===== src/rtl/sonar_pkg.sv =====
// Shared types and default timing for the multi-channel sonar ranger.
// Defaults assume the 12 MHz HFOSC divide.
package sonar_pkg;

  typedef enum logic [2:0] {
    S_IDLE,
    S_TRIG,
    S_WAIT_RISE,
    S_MEASURE,
    S_HOLD
  } state_e;

  localparam int DEF_N_CH           = 4;
  localparam int DEF_TRIG_CYCLES    = 120;
  localparam int DEF_SLOT_CYCLES    = 720000;
  localparam int DEF_TIMEOUT_CYCLES = 360000;
  localparam int DEF_CYC_PER_CM     = 696;
  localparam int DEF_DIST_W         = 10;
  localparam int DEF_MAX_CM         = 500;

  function automatic int ch_bits(input int n);
    return (n > 1) ? $clog2(n) : 1;
  endfunction

endpackage


===== src/rtl/sonar_echo_timer.sv =====
// Echo synchronizers, edge detect of the selected channel,
// centimetre prescaler and trigger-to-echo timeout counter.
module sonar_echo_timer
  import sonar_pkg::*;
#(
  parameter int N_CH           = DEF_N_CH,
  parameter int CH_W           = 2,
  parameter int TIMEOUT_CYCLES = DEF_TIMEOUT_CYCLES,
  parameter int CYC_PER_CM     = DEF_CYC_PER_CM,
  parameter int DIST_W         = DEF_DIST_W,
  parameter int MAX_CM         = DEF_MAX_CM
) (
  input  logic              clk,
  input  logic              rst,
  input  logic [N_CH-1:0]   echo,
  input  logic [CH_W-1:0]   sel,
  input  logic              run,
  input  logic              meas,
  output logic              rise,
  output logic              fall,
  output logic              tmo_hit,
  output logic [DIST_W-1:0] cm_nxt
);

  localparam int TW = $clog2(TIMEOUT_CYCLES) + 1;
  localparam int PW = $clog2(CYC_PER_CM) + 1;

  logic [N_CH-1:0]   s1_q, s1_d, s2_q, s2_d, s3_q, s3_d;
  logic [PW-1:0]     presc_q, presc_d;
  logic [DIST_W-1:0] cm_q, cm_d;
  logic [TW-1:0]     tmo_q, tmo_d;

  // s3 keeps a per-channel history so a channel switch never fakes an edge
  assign rise    = s2_q[sel] & ~s3_q[sel];
  assign fall    = ~s2_q[sel] & s3_q[sel];
  assign tmo_hit = (tmo_q == TW'(TIMEOUT_CYCLES));
  assign cm_nxt  = cm_d;

  always_comb begin
    s1_d    = echo;
    s2_d    = s1_q;
    s3_d    = s2_q;
    presc_d = '0;
    cm_d    = '0;
    tmo_d   = '0;
    if (meas) begin
      if (presc_q == PW'(CYC_PER_CM - 1)) begin
        presc_d = '0;
        cm_d    = (cm_q >= DIST_W'(MAX_CM)) ? DIST_W'(MAX_CM)
                                            : cm_q + 1'b1;
      end else begin
        presc_d = presc_q + 1'b1;
        cm_d    = cm_q;
      end
    end
    if (run) begin
      tmo_d = tmo_hit ? tmo_q : tmo_q + 1'b1;
    end
  end

  always_ff @(posedge clk or posedge rst) begin
    if (rst) begin
      s1_q    <= '0;
      s2_q    <= '0;
      s3_q    <= '0;
      presc_q <= '0;
      cm_q    <= '0;
      tmo_q   <= '0;
    end else begin
      s1_q    <= s1_d;
      s2_q    <= s2_d;
      s3_q    <= s3_d;
      presc_q <= presc_d;
      cm_q    <= cm_d;
      tmo_q   <= tmo_d;
    end
  end

endmodule


===== src/rtl/sonar_ranger_mc.sv =====
// Multi-channel HC-SR04 ranging engine: slot sequencer,
// round-robin channel pick and 1-deep valid/ready result register.
module sonar_ranger_mc
  import sonar_pkg::*;
#(
  parameter int N_CH           = DEF_N_CH,
  parameter int TRIG_CYCLES    = DEF_TRIG_CYCLES,
  parameter int SLOT_CYCLES    = DEF_SLOT_CYCLES,
  parameter int TIMEOUT_CYCLES = DEF_TIMEOUT_CYCLES,
  parameter int CYC_PER_CM     = DEF_CYC_PER_CM,
  parameter int DIST_W         = DEF_DIST_W,
  parameter int MAX_CM         = DEF_MAX_CM,
  localparam int CH_W          = ch_bits(N_CH)
) (
  input  logic              clk,
  input  logic              rst,
  input  logic [N_CH-1:0]   ch_en,
  input  logic [N_CH-1:0]   echo,
  output logic [N_CH-1:0]   trig,
  output logic              res_valid,
  input  logic              res_ready,
  output logic [CH_W-1:0]   res_ch,
  output logic [DIST_W-1:0] res_dist,
  output logic              res_timeout,
  output logic              res_drop
);

  localparam int SW = $clog2(SLOT_CYCLES) + 1;

  state_e            state_q, state_d;
  logic [CH_W-1:0]   ch_q, ch_d, ptr_q, ptr_d;
  logic [SW-1:0]     slot_q, slot_d;
  logic [N_CH-1:0]   trig_q, trig_d;
  logic              res_valid_q, res_valid_d;
  logic [CH_W-1:0]   res_ch_q, res_ch_d;
  logic [DIST_W-1:0] res_dist_q, res_dist_d;
  logic              res_timeout_q, res_timeout_d;
  logic              res_drop_q, res_drop_d;
  logic              post, p_tmo;
  logic              rise, fall, tmo_hit;
  logic [DIST_W-1:0] cm_nxt;

  function automatic logic [CH_W-1:0] pick_ch(
    input logic [N_CH-1:0] en,
    input logic [CH_W-1:0] ptr
  );
    logic [CH_W-1:0] r;
    logic            got;
    int              j;
    r   = '0;
    got = 1'b0;
    for (int i = 0; i < N_CH; i++) begin
      j = int'(ptr) + i;
      if (j >= N_CH) j = j - N_CH;
      if (!got && en[j[CH_W-1:0]]) begin
        got = 1'b1;
        r   = j[CH_W-1:0];
      end
    end
    return r;
  endfunction

  sonar_echo_timer #(
    .N_CH          (N_CH),
    .CH_W          (CH_W),
    .TIMEOUT_CYCLES(TIMEOUT_CYCLES),
    .CYC_PER_CM    (CYC_PER_CM),
    .DIST_W        (DIST_W),
    .MAX_CM        (MAX_CM)
  ) u_timer (
    .clk    (clk),
    .rst    (rst),
    .echo   (echo),
    .sel    (ch_q),
    .run    (state_q == S_WAIT_RISE || state_q == S_MEASURE),
    .meas   (state_q == S_MEASURE),
    .rise   (rise),
    .fall   (fall),
    .tmo_hit(tmo_hit),
    .cm_nxt (cm_nxt)
  );

  always_comb begin
    state_d = state_q;
    ch_d    = ch_q;
    ptr_d   = ptr_q;
    slot_d  = (slot_q == SW'(SLOT_CYCLES - 1)) ? slot_q
                                               : slot_q + 1'b1;
    post    = 1'b0;
    p_tmo   = 1'b0;
    unique case (state_q)
      S_IDLE: begin
        // the IDLE cycle is slot cycle 0, so slots stay exactly SLOT_CYCLES
        if (|ch_en) begin
          ch_d    = pick_ch(ch_en, ptr_q);
          slot_d  = SW'(1);
          state_d = S_TRIG;
        end
      end
      S_TRIG: begin
        if (slot_q >= SW'(TRIG_CYCLES)) state_d = S_WAIT_RISE;
      end
      S_WAIT_RISE: begin
        if (tmo_hit) begin
          post    = 1'b1;
          p_tmo   = 1'b1;
          state_d = S_HOLD;
        end else if (rise) begin
          state_d = S_MEASURE;
        end
      end
      S_MEASURE: begin
        if (fall) begin
          post    = 1'b1;
          state_d = S_HOLD;
        end else if (tmo_hit) begin
          post    = 1'b1;
          p_tmo   = 1'b1;
          state_d = S_HOLD;
        end
      end
      S_HOLD: begin
        if (slot_q >= SW'(SLOT_CYCLES - 1)) begin
          ptr_d   = (ch_q == CH_W'(N_CH - 1)) ? '0 : ch_q + 1'b1;
          state_d = S_IDLE;
        end
      end
      default: state_d = S_IDLE;
    endcase

    trig_d = '0;
    if (state_q == S_TRIG) trig_d[ch_q] = 1'b1;

    res_valid_d   = res_valid_q & ~res_ready;
    res_ch_d      = res_ch_q;
    res_dist_d    = res_dist_q;
    res_timeout_d = res_timeout_q;
    res_drop_d    = 1'b0;
    if (post) begin
      if (!res_valid_q || res_ready) begin
        res_valid_d   = 1'b1;
        res_ch_d      = ch_q;
        res_dist_d    = p_tmo ? '0 : cm_nxt;
        res_timeout_d = p_tmo;
      end else begin
        res_drop_d = 1'b1;
      end
    end
  end

  always_ff @(posedge clk or posedge rst) begin
    if (rst) begin
      state_q       <= S_IDLE;
      ch_q          <= '0;
      ptr_q         <= '0;
      slot_q        <= '0;
      trig_q        <= '0;
      res_valid_q   <= 1'b0;
      res_ch_q      <= '0;
      res_dist_q    <= '0;
      res_timeout_q <= 1'b0;
      res_drop_q    <= 1'b0;
    end else begin
      state_q       <= state_d;
      ch_q          <= ch_d;
      ptr_q         <= ptr_d;
      slot_q        <= slot_d;
      trig_q        <= trig_d;
      res_valid_q   <= res_valid_d;
      res_ch_q      <= res_ch_d;
      res_dist_q    <= res_dist_d;
      res_timeout_q <= res_timeout_d;
      res_drop_q    <= res_drop_d;
    end
  end

  assign trig        = trig_q;
  assign res_valid   = res_valid_q;
  assign res_ch      = res_ch_q;
  assign res_dist    = res_dist_q;
  assign res_timeout = res_timeout_q;
  assign res_drop    = res_drop_q;

endmodule


===== config.mk =====
export PLATFORM = ihp-sg13g2
export DESIGN_NAME = sonar_ranger_mc
export DESIGN_NICKNAME = d
export VERILOG_FILES = /design/src/rtl/sonar_pkg.sv /design/src/rtl/sonar_echo_timer.sv /design/src/rtl/sonar_ranger_mc.sv
export SDC_FILE = /design/constraint.sdc
export NUM_CORES = 1
export LEC_CHECK = 0
export ABC_AREA = 1
export BUFFER_PORTS_ARGS = -buffer_cell sg13g2_buf_2
export CAP_MARGIN = 40
export CORE_MARGIN = 24
export CORE_UTILIZATION = 29
export DETAILED_ROUTE_END_ITERATION = 6
export REMOVE_ABC_BUFFERS = 1
export SLEW_MARGIN = 5
export SYNTH_ARGS = -nofsm -noshare
export SYNTH_HDL_FRONTEND = slang
export SYNTH_SLANG_ARGS = --single-unit

===== constraint.sdc =====
create_clock -name clk -period 3.2 [get_ports clk]
set_clock_uncertainty 0.1 [all_clocks]
set_input_delay 0.64 -clock clk [delete_from_list [all_inputs] [get_ports clk]]
set_output_delay 0.64 -clock clk [all_outputs]
set_load 0.1 [all_outputs]

==> metrics.yaml, run 1 <==
outcome:
  status: "finished with violations"
  violations: "fanout limit"
power_and_ir_drop:
  ir_worst_vdd_v: 0.00689
  p_leak_nw: 1220
  total_power_mw: 3.58
  power.density_nw_per_um2: 372
place:
  dp.cells: 572
  port_buffers: 29
  place_ws_ns: 1.32
  gp_congestion: 0.481
  place.detailed.hpwl_mm: 9.81
clock_network:
  cts_buffers: 17
  ctsHtreeMaxLevel: 4
  cts_resized: 0
  cts_setup_buffers: 0
  cts.sinks: 100
  clockRootBuffer: "buf_8"
  clk_path_buf_depth: 2
  postCtsHoldBufs: 0
  clock_latency_ns: 0.30
  cts_tree: "done"
  path_clk_slew_ns: 0.03
setup_path:
  path_delay_family: "simple AND/OR/NAND/NOR gates"
  r2r-start: "u_timer.tmo_q[0]"
  ff2ff_setup_slack_ns: 1.43
  worstSetupPathType: "reg -> reg"
  cp_max_fo: 8
  end_kind: "flip-flop"
  crit_chain: "nor2_1 -> nand3_1 -> nor3_1 -> nand4_1 -> a21oi_1 -> nand3_1 -> buf_1 -> buf_1 -> and2_1 -> a21o_1"
  rr_endpoint: "res_dist[2]"
  slowest_delay_ns: 0.25
  cp_data_arrival_time_ns: 1.85
  critPathLaunchType: "flip-flop"
  path_buf_inv: 2
  ff2ff_path_depth: 10
  crit_cells: 10
  crit_slowest_cell: "nand4_1"
  cp.required_ns: 3.28
route:
  wl_per_cell_um: 21.0
  vias_per_cell: 5.66
  drt_wl_total_mm: 12.6
  first_iter_violations: 153
  num_vias: 3399
  ant_nets: 0
  dr.pass1.iters: 4
  drc: 0
layout:
  drive_gt1_share_pct: 11.5
  fin_nets: 602
  utilization_pct: 33.9
  num-fill-cells: 1835
  synthToLayoutAreaGrowth_pct: 13.6
  diodes: 0
  final_cells: 601
min_path:
  min_to: "u_timer.s2_q[3]"
  hold_class: "reg -> reg"
  hold_start: "u_timer.s1_q[3]"
  hold_depth: 0
synthesis:
  syn_area_um2: 8470
  synth_warnings: 1
  yosysTopAreaCell: "dfrbpq_1"
  synthDistinctLibCells: 29
  ys_ff_latch: 100
  syn_area_per_cell_um2: 16.0
  synth_top_area_share_pct: 57.8
  seq_area_frac_synth_pct: 57.8
  synth_ff_type: "dfrbpq_1"
  synth_area_leaders: "dfrbpq_1 (58%), nor2_1 (6.5%), nand2_1 (5.1%)"
  synthCells: 530
timing:
  hold_viol: 0
  period_share_pct: 55.2
  slew-limit-headroom_pct: 83.1
  drv_fanout: 1
  final_max_slew_viol_count: 0
  finalSetupViolCount: 0
  setup_tns_ns: 0
  fin_ws_ns: 1.43
  post-route-min-period_ns: 1.77
  worst_slew_pin_slew_ns: 0.425
  fmax_ghz: 0.566
  rsz0062_at_grt: "false"
floorplan:
  nWellTaps: 0
  dieHeight_um: 219
  die_width_um: 219
  ios: 30
  rows: 44
  start_util_pct: 29.8
  dieArea_um2: 47900
  core_um2: 28400
global_route:
  grt_usage_pct: 3.71
  overflow: 0
  antenna_found_initial: 0
  grt_first_pass_wirelength_mm: 20.7
  grt_max_degree: 17
  grt_pass1_vias: 3461
flow_run:
  maxCapViolations: 0
-- stage by stage --
stage / hold WS [ns] / area [um^2]
4_1_cts: 0.0883 / 9620
3_5_place_dp: 0.0842 / 8810
3_3_place_gp: 0.0845 / 8810
6_report: 0.0925 / 9620
5_1_grt: 0.0976 / 9620
2_1_floorplan: 0.0836 / 8360
-- sequential cells by signal, indices dropped and copies added (netlist names) --
signal           cells
u_timer.s1_q         4
ptr_q                2
u_timer.cm_q        10
u_timer.presc_q     11
u_timer.tmo_q       20
res_valid            1
u_timer.s3_q         4
res_drop             1
res_timeout          1
ch_q                 2
u_timer.s2_q         4
res_ch               2
trig                 4
slot_q              21
res_dist            10
state_q              3
-- layer usage --
layer,share of wire [%],global-route usage [%],wire [um],vias up
Metal5,0,0,0,-
Metal4,1.1,0,141,0
Metal3,42,6.00,5320,19
Metal2,57,9.16,7150,1461
Metal1,-,-,-,1919
-- synth_stat cells (7+ instances only) --
| cell type | number |
|---|---|
| nor2_2 | 9 |
| nor3_1 | 48 |
| inv_1 | 70 |
| dfrbpq_1 | 100 |
| nor2b_1 | 12 |
| nand2_1 | 60 |
| nand4_1 | 9 |
| a21o_1 | 8 |
| nor2_1 | 76 |
| a21oi_1 | 25 |
| xnor2_1 | 7 |
| o21ai_1 | 23 |
| and2_1 | 13 |
| buf_1 | 7 |
| nand3_1 | 20 |
| nand2_2 | 7 |
| nand2b_1 | 13 |
-- layout make-up --
class                   count  area [um^2]  share of cell area, %
flip-flops and latches    100         4900                   50.9
multi-input cells         347         3080                   32.0
clock buffers              17          749                   7.79
repair buffers             54          445                   4.62
inverters                  71          388                   4.04
clock inverters            12         65.3                  0.679
-- how the worst max path moves through the flow --
stage / from / to / slack (ns)
finish: u_timer.tmo_q[0] / res_dist[2] / 1.43
floorplan: rst / ch_q[0] / 0.53
detailed placement: rst / ptr_q[0] / 1.32
global placement: rst / ptr_q[0] / 1.31
CTS: u_timer.tmo_q[0] / res_dist[4] / 1.40
global route: u_timer.tmo_q[0] / res_dist[2] / 1.23
-- power breakdown --
group / total [mW] / internal (mW) / switching (mW)
combinational: 0.553 / 0.150 / 0.404
clock: 1.12 / 0.759 / 0.363
sequential: 1.91 / 1.86 / 0.0481
total: 3.58 / 2.77 / 0.814
-- worst register-to-register path: cells and delay by family, from the launching register on --
family,cells,stage delay (ns)
and+or+nand+nor,6,0.76
buffers and inverters,2,0.34
DFF,1,0.20
AOI/OAI and AO/OA,2,0.25
-- cell usage in the layout, fill, tap and decap left out --
cell type    n
a21oi_1     25
a221oi_1     1
nor2b_2      1
nor2_1      76
a21o_1       8
nor4_1       6
buf_16      16
nor2_2       9
xor2_1       1
buf_1       25
buf_8        1
a21oi_2      1
or2_1        1
buf_2       29
nor3_1      48
and2_2       1
xnor2_1      7
nor3_2       3
nand2_1     60
nand2b_1    13
nand2_2      7
and3_1       2
nand4_1      9
inv_2        1
nor2b_1     12
o21ai_1     23
nand3_1     20
and2_1      13
dfrbpq_1   100
inv_1       82
-- kinds of logic after synthesis --
| logic type | count (synthesis) | synth area share (%) |
|---|---|---|
| buffers and inverters | 83 | 5.85 |
| AO/OA/AOI/OAI | 58 | 6.68 |
| flip-flops | 100 | 57.8 |
| XOR/XNOR | 8 | 1.37 |
| AND/OR/NAND/NOR | 281 | 28.3 |
Note: power is estimated with default switching activity, not from simulation.
==> inputs of run 2 (changes only) <==
==> constraint.sdc (replaced) <==
create_clock -name clk -period 1.7 [get_ports clk]
set_clock_uncertainty 0.1 [all_clocks]
set_input_delay 0.34 -clock clk [delete_from_list [all_inputs] [get_ports clk]]
set_output_delay 0.34 -clock clk [all_outputs]
set_load 0.1 [all_outputs]
==> run 2 against run 1 <==
- the flow still finishes with violations (fanout limit)
- maximum frequency is 11% higher
- via count is 5.7% higher
- first-iteration DRC count is 7.8% lower
- sequential power is 88% higher
- register-to-register slack worse by 1.3 ns
- setup slack worse by 1.3 ns
- final area is 3.1% higher
- sequential share of layout area is 1.5 points lower
- global-route usage is 0.22 points higher
- worst hold slack worse by 0.058 ns
- critical path depth is 2 higher
- critical path type unchanged
- critical endpoint is now u_timer.tmo_q[16]
- largest cell class unchanged
==> metrics.yaml, run 2 (synthesis gave the netlist of run 1 again) <==
outcome:
  status: "finished with violations"  # unchanged
  violations: "fanout limit"  # unchanged
layout:
  diodes: 0  # unchanged
  fin_nets: 631  # was 602
  synthToLayoutAreaGrowth_pct: 17.1  # was 13.6%
  drive_gt1_share_pct: 12.5  # was 11.5%
  regMostFlops: "slot_q"  # unchanged
  largest_register_ffs: 21  # unchanged
  largest_registers: "slot_q (21), u_timer.tmo_q (20), u_timer.presc_q (11)"  # unchanged
  final_cell_mix: "dfrbpq_1 (99), inv_1 (82), nor2_1 (75)"  # was dfrbpq_1 (100), inv_1 (82), nor2_1 (76)
  final_common_cell: "dfrbpq_1"  # unchanged
floorplan:
  die_width_um: 219  # unchanged
  ios: 30  # unchanged
  start_util_pct: 29.8  # unchanged
  core_um2: 28400  # unchanged
  rows: 44  # unchanged
  nWellTaps: 0  # unchanged
  dieHeight_um: 219  # unchanged
  dieArea_um2: 47900  # unchanged
clock_network:
  path_clk_slew_ns: 0.03  # about the same
  ctsHtreeMaxLevel: 4  # unchanged
  clock_latency_ns: 0.30  # about the same
  cts_buffers: 17  # unchanged
  clk_path_buf_depth: 2  # unchanged
  cts.sinks: 100  # unchanged
  clockRootBuffer: "buf_8"  # unchanged
  cts_tree: "done"  # unchanged
setup_path:
  r2r-start: "u_timer.tmo_q[0]"  # unchanged
  setup.worst_path.start: "u_timer.tmo_q[0]"  # unchanged
  cp.required_ns: 1.78  # was 3.28 ns
  worstSetupPathType: "reg -> reg"  # unchanged
  rr_endpoint: "u_timer.tmo_q[16]"  # was res_dist[2]
  ff2ff_setup_slack_ns: 0.12  # was 1.43 ns
  cp_max_fo: 4  # was 8
  ff2ff_path_depth: 12  # was 10
  end_kind: "flip-flop"  # unchanged
  critPathLaunchType: "flip-flop"  # unchanged
  cp_data_arrival_time_ns: 1.67  # was 1.85 ns
route:
  wl_per_cell_um: 21.4  # was 21.0 um
  drc: 0  # unchanged
  ant_nets: 0  # unchanged
  vias_per_cell: 5.70  # was 5.66
  drt_wl_total_mm: 13.5  # was 12.6 mm
  metal4_length_um: 223  # was 141 um
  wl_metal3_mm: 5.74  # was 5.32 mm
  dr.pass1.iters: 4  # unchanged
  wl_metal2_mm: 7.50  # was 7.15 mm
  first_iter_violations: 141  # was 153
  num_vias: 3593  # was 3399
timing:
  final_max_slew_viol_count: 0  # unchanged
  setup_tns_ns: 0  # unchanged
  worst_slew_pin_slew_ns: 0.319  # was 0.425 ns
  hold_viol: 0  # unchanged
  fmax_ghz: 0.631  # was 0.566 GHz
  finalSetupViolCount: 0  # unchanged
  period_share_pct: 93.2  # was 55.2%
  post-route-min-period_ns: 1.58  # was 1.77 ns
  drv_fanout: 1  # unchanged
  slew-limit-headroom_pct: 87.3  # was 83.1%
power_and_ir_drop:
  pwr-share-clk_pct: 31.4  # was 31.3%
  ir_worst_vdd_v: 0.0148  # was 0.00689 V
  total_power_mw: 6.83  # was 3.58 mW
  seqPwrFrac_pct: 52.6  # was 53.2%
  comb_power_share_pct: 16.0  # was 15.5%
  p_int_mw: 5.24  # was 2.77 mW
  p_leak_nw: 1200  # was 1220 nW
  power.density_nw_per_um2: 689  # was 372 nW/um^2
  swShare_pct: 23.3  # was 22.7%
  switchingPower_mw: 1.59  # was 0.814 mW
min_path:
  hold_class: "in -> reg"  # was reg -> reg
  hold_depth: 1  # was 0
  min_to: "u_timer.s1_q[0]"  # was u_timer.s2_q[3]
  hold_start: "echo[0]"  # was u_timer.s1_q[3]
global_route:
  grt_first_pass_wirelength_mm: 21.9  # was 20.7 mm
  grt_pass1_vias: 3581  # was 3461
  overflow: 0  # unchanged
  grt_usage_pct: 3.92  # was 3.71%
  grt_max_degree: 17  # unchanged
  antenna_found_initial: 0  # unchanged
flow_run:
  maxCapViolations: 0  # unchanged
place:
  port_buffers: 29  # unchanged
  gp_congestion: 0.470  # was 0.481
  place.detailed.hpwl_mm: 10.3  # was 9.81 mm
==> run 2: changes by cell type in the layout (fill, tap and decap cells not counted), sizes merged <==
cell	before	now
dlygate4sd3	0	3
buf	71	97
==> run 2: timing repair <==
action / in CTS / in global routing
setup endpoints to repair: 0 / 16
hold buffers: 3 / 0
setup buffers: 0 / 13
gates resized for setup: 0 / 4
hold endpoints to repair: 3 / 0
==> run 2: layout make-up <==
| type | instances | area, um^2 |
|---|---|---|
| Multi-Input combinational cell | 347 | 3090 |
| Clock inverter | 12 | 65.3 |
| Timing Repair Buffer | 83 | 726 |
| Fill cell | 1845 | 18500 |
| Clock buffer | 17 | 749 |
| Sequential cell | 100 | 4900 |
| Inverter | 71 | 388 |
==> run 2: stage by stage <==
step / hold slack (ns) / std cells / instance area [um^2] / utilization, % / setup slack, ns
floorplan: 0.0836 / 518 / 8360 / - / -0.670
global placement: 0.0841 / 585 / 8940 / 31.4 / 0.107
detailed placement: 0.0842 / 585 / 8940 / 31.4 / 0.0471
CTS: 0.00365 / 617 / 9800 / 34.5 / 0.0207
global route: 0.00271 / 630 / 9920 / 34.9 / -0.0217
finish: 0.0350 / 630 / 9920 / 34.9 / 0.116
==> run 2: worst max-delay path by stage <==
| stage | endpoint | slack [ns] | cells after the start |
|---|---|---|---|
| 2_1_floorplan | ch_q[0] | -0.67 | 1 |
| 3_3_place_gp | res_dist[0] | 0.11 | 9 |
| 3_5_place_dp | res_dist[2] | 0.05 | 9 |
| 4_1_cts | res_dist[4] | 0.02 | 9 |
| 5_1_grt | res_dist[4] | -0.02 | 10 |
| 6_report | u_timer.tmo_q[16] | 0.12 | 12 |
==> run 2: layer usage <==
metal | GRT usage [%] | vias up | share of wire [%]
Metal1 | - | 1983 | -
Metal2 | 9.75 | 1568 | 56
Metal3 | 6.26 | 42 | 43
Metal4 | 0.0551 | 0 | 1.7
Metal5 | 0 | - | 0
==> run 2: power groups by stage <==
stage	Sequential, mW	Combinational (mW)	Clock, mW
6_report	3.60	1.09	2.14
5_1_grt	3.61	1.20	2.27
4_1_cts	3.59	1.09	2.18
3_5_place_dp	3.62	1.08	0
3_3_place_gp	3.62	1.07	0
2_1_floorplan	3.85	0.527	0
==> run 2: critical path, stage by stage, from the launching register on <==
cell      delay, ns
dfrbpq_2       0.20
nand2_2        0.06
nor2_2         0.09
nand2_2        0.07
nor3_2         0.14
nand2_2        0.10
nor3_2         0.13
and2_2         0.14
nand3_1        0.13
nor2_2         0.13
nand3_1        0.10
nand2_1        0.05
nor2_1         0.03
==> inputs of run 3 (changes only) <==
==> constraint.sdc (replaced) <==
create_clock -name clk -period 1.7 [get_ports clk]
set_clock_uncertainty 0.1 [all_clocks]
set_input_delay 0.085 -clock clk [delete_from_list [all_inputs] [get_ports clk]]
set_output_delay 0.085 -clock clk [all_outputs]
set_load 0.1 [all_outputs]
==> run 3 against run 2 <==
- the run still ends with fanout limit unresolved
- setup slack got worse by 0.017 ns
- via count fell by 1.4%
- worst hold slack improved by 0.028 ns
- routed wire length fell by 1.3%
- power fell by 0.12%
- utilization rose by 0.12 points
- combinational power barely moved
- sequential power barely moved
- global-route usage fell by 0.059 points
- maximum frequency fell by 1.1%
- non-clock buffer count rose by 9
- register-to-register slack got worse by 0.02 ns
- critical path type unchanged
==> metrics.yaml, run 3 (synthesis gave the netlist of run 1 again) <==
timing:
  final_max_slew_viol_count: 0  # unchanged
  period_share_pct: 94.2  # was 93.2%
  hold_viol: 0  # unchanged
  drv_fanout: 1  # unchanged
  fmax_ghz: 0.625  # was 0.631 GHz
  post-route-min-period_ns: 1.60  # was 1.58 ns
  finalSetupViolCount: 0  # unchanged
  worst_slew_pin_slew_ns: 0.301  # was 0.319 ns
  slew-limit-headroom_pct: 88.0  # was 87.3%
layout:
  final_common_cell: "dfrbpq_1"  # unchanged
  diodes: 0  # unchanged
  fin_nets: 640  # was 631
  largest_register_ffs: 21  # unchanged
  regMostFlops: "slot_q"  # unchanged
  drive_gt1_share_pct: 11.6  # was 12.5%
  final_cells: 639  # was 630
  final_cell_mix: "dfrbpq_1 (98), inv_1 (82), nor2_1 (76)"  # was dfrbpq_1 (99), inv_1 (82), nor2_1 (75)
  synthToLayoutAreaGrowth_pct: 17.5  # was 17.1%
  largest_registers: "slot_q (21), u_timer.tmo_q (20), u_timer.presc_q (11)"  # unchanged
route:
  dr.pass1.iters: 4  # unchanged
  drt_wl_total_mm: 13.3  # was 13.5 mm
  ant_nets: 0  # unchanged
  vias_per_cell: 5.54  # was 5.70
  first_iter_violations: 111  # was 141
  num_vias: 3543  # was 3593
  drc: 0  # unchanged
  wl_per_cell_um: 20.8  # was 21.4 um
floorplan:
  ios: 30  # unchanged
  start_util_pct: 29.8  # unchanged
  dieHeight_um: 219  # unchanged
  core_um2: 28400  # unchanged
  die_width_um: 219  # unchanged
  dieArea_um2: 47900  # unchanged
  rows: 44  # unchanged
  nWellTaps: 0  # unchanged
clock_network:
  clockRootBuffer: "buf_8"  # unchanged
  cts_buffers: 17  # unchanged
  path_clk_slew_ns: 0.03  # about the same
  cts_tree: "done"  # unchanged
  ctsHtreeMaxLevel: 4  # unchanged
  clock_latency_ns: 0.30  # about the same
  cts.sinks: 100  # unchanged
  clk_path_buf_depth: 2  # unchanged
power_and_ir_drop:
  p_leak_nw: 1210  # was 1200 nW
  power.density_nw_per_um2: 685  # was 689 nW/um^2
  ir_worst_vdd_v: 0.00831  # was 0.0148 V
  total_power_mw: 6.82  # was 6.83 mW
place:
  port_buffers: 29  # unchanged
  gp_congestion: 0.473  # was 0.470
  dp.cells: 584  # was 585
  place.detailed.hpwl_mm: 10.1  # was 10.3 mm
setup_path:
  worst_path_most_repeated_cell: "nand2_2"  # unchanged
  cp.required_ns: 1.78  # about the same
  critPathLaunchType: "flip-flop"  # unchanged
  slowest_delay_ns: 0.20  # about the same
  crit_slowest_cell: "dfrbpq_2"  # unchanged
  end_kind: "flip-flop"  # unchanged
  worstSetupPathType: "reg -> reg"  # unchanged
  cp_max_fo: 4  # unchanged
  cp_data_arrival_time_ns: 1.68  # was 1.67 ns
  crit_chain: "nand2_2 -> nor2_2 -> nand2_2 -> nor3_2 -> nand2_2 -> nor3_2 -> and2_2 -> nand3_1 -> nor2_2 -> nand3_1 -> nand2_1 -> nor2_1"  # unchanged
outcome:
  violations: "fanout limit"  # unchanged
  status: "finished with violations"  # unchanged
flow_run:
  maxCapViolations: 0  # unchanged
global_route:
  antenna_found_initial: 0  # unchanged
  grt_max_degree: 17  # unchanged
  grt_usage_pct: 3.87  # was 3.92%
  overflow: 0  # unchanged
  grt_pass1_vias: 3655  # was 3581
  grt_first_pass_wirelength_mm: 21.6  # was 21.9 mm
min_path:
  hold_class: "in -> reg"  # unchanged
-- run 3: critical path, delay by kind of cell (launching register included) --
kind,cells,cell delay (ns)
and+or+nand+nor,12,1.19
DFF,1,0.20
-- run 3: metrics by stage --
step                      instance area [um^2]  hold slack, ns  setup TNS [ns]  util (%)  worst slack [ns]
after floorplan                           8360          0.0172          -41.46         -            -0.415
after global placement                    8890          0.0764               0      31.3            0.0860
after detailed placement                  8890          0.0765               0      31.3            0.0185
after CTS                                 9790          0.0539               0      34.4            0.0118
after global routing                      9950          0.0758         -0.0219      35.0           -0.0219
final                                     9950          0.0634               0      35.0            0.0990
-- run 3: final timing paths --
check                                      start                  to  slack, ns  depth (start not counted)
worst max-delay path            u_timer.tmo_q[0]   u_timer.tmo_q[16]        0.1                         12
worst min-delay path                    ch_en[3]          state_q[0]       0.06                          5
worst max register to register  u_timer.tmo_q[0]   u_timer.tmo_q[16]        0.1                         12
worst min register to register   u_timer.s1_q[3]     u_timer.s2_q[3]       0.09                          0
max in group asynchronous                    rst         res_dist[5]       0.96                          4
min in group asynchronous                    rst  u_timer.presc_q[9]       0.18                          3
-- run 3: layout make-up --
type / count / area (um^2)
fillers: 1807 / 18500
flip-flops and latches: 100 / 4900
multi-input cells: 347 / 3080
repair buffers: 92 / 769
clock buffers: 17 / 749
inverters: 71 / 388
clock inverters: 12 / 65.3
-- run 3: what timing repair did --
action,in CTS,in global routing
setup buffers,0,21
hold buffers,5,0
hold endpoints to repair,6,0
resized for setup,0,4
endpoints found under the setup margin,0,13
-- run 3: per-layer routing --
layer	track usage, %	up-vias	routed length [um]
Metal1	-	1996	-
Metal2	9.48	1533	7340
Metal4	0	0	163
Metal5	0	-	0
Metal3	6.31	14	5780
-- run 3: where the power goes --
part / total, mW / switching [mW] / internal (mW)
combinational: 1.09 / 0.772 / 0.317
clock: 2.14 / 0.706 / 1.43
sequential: 3.60 / 0.0953 / 3.50
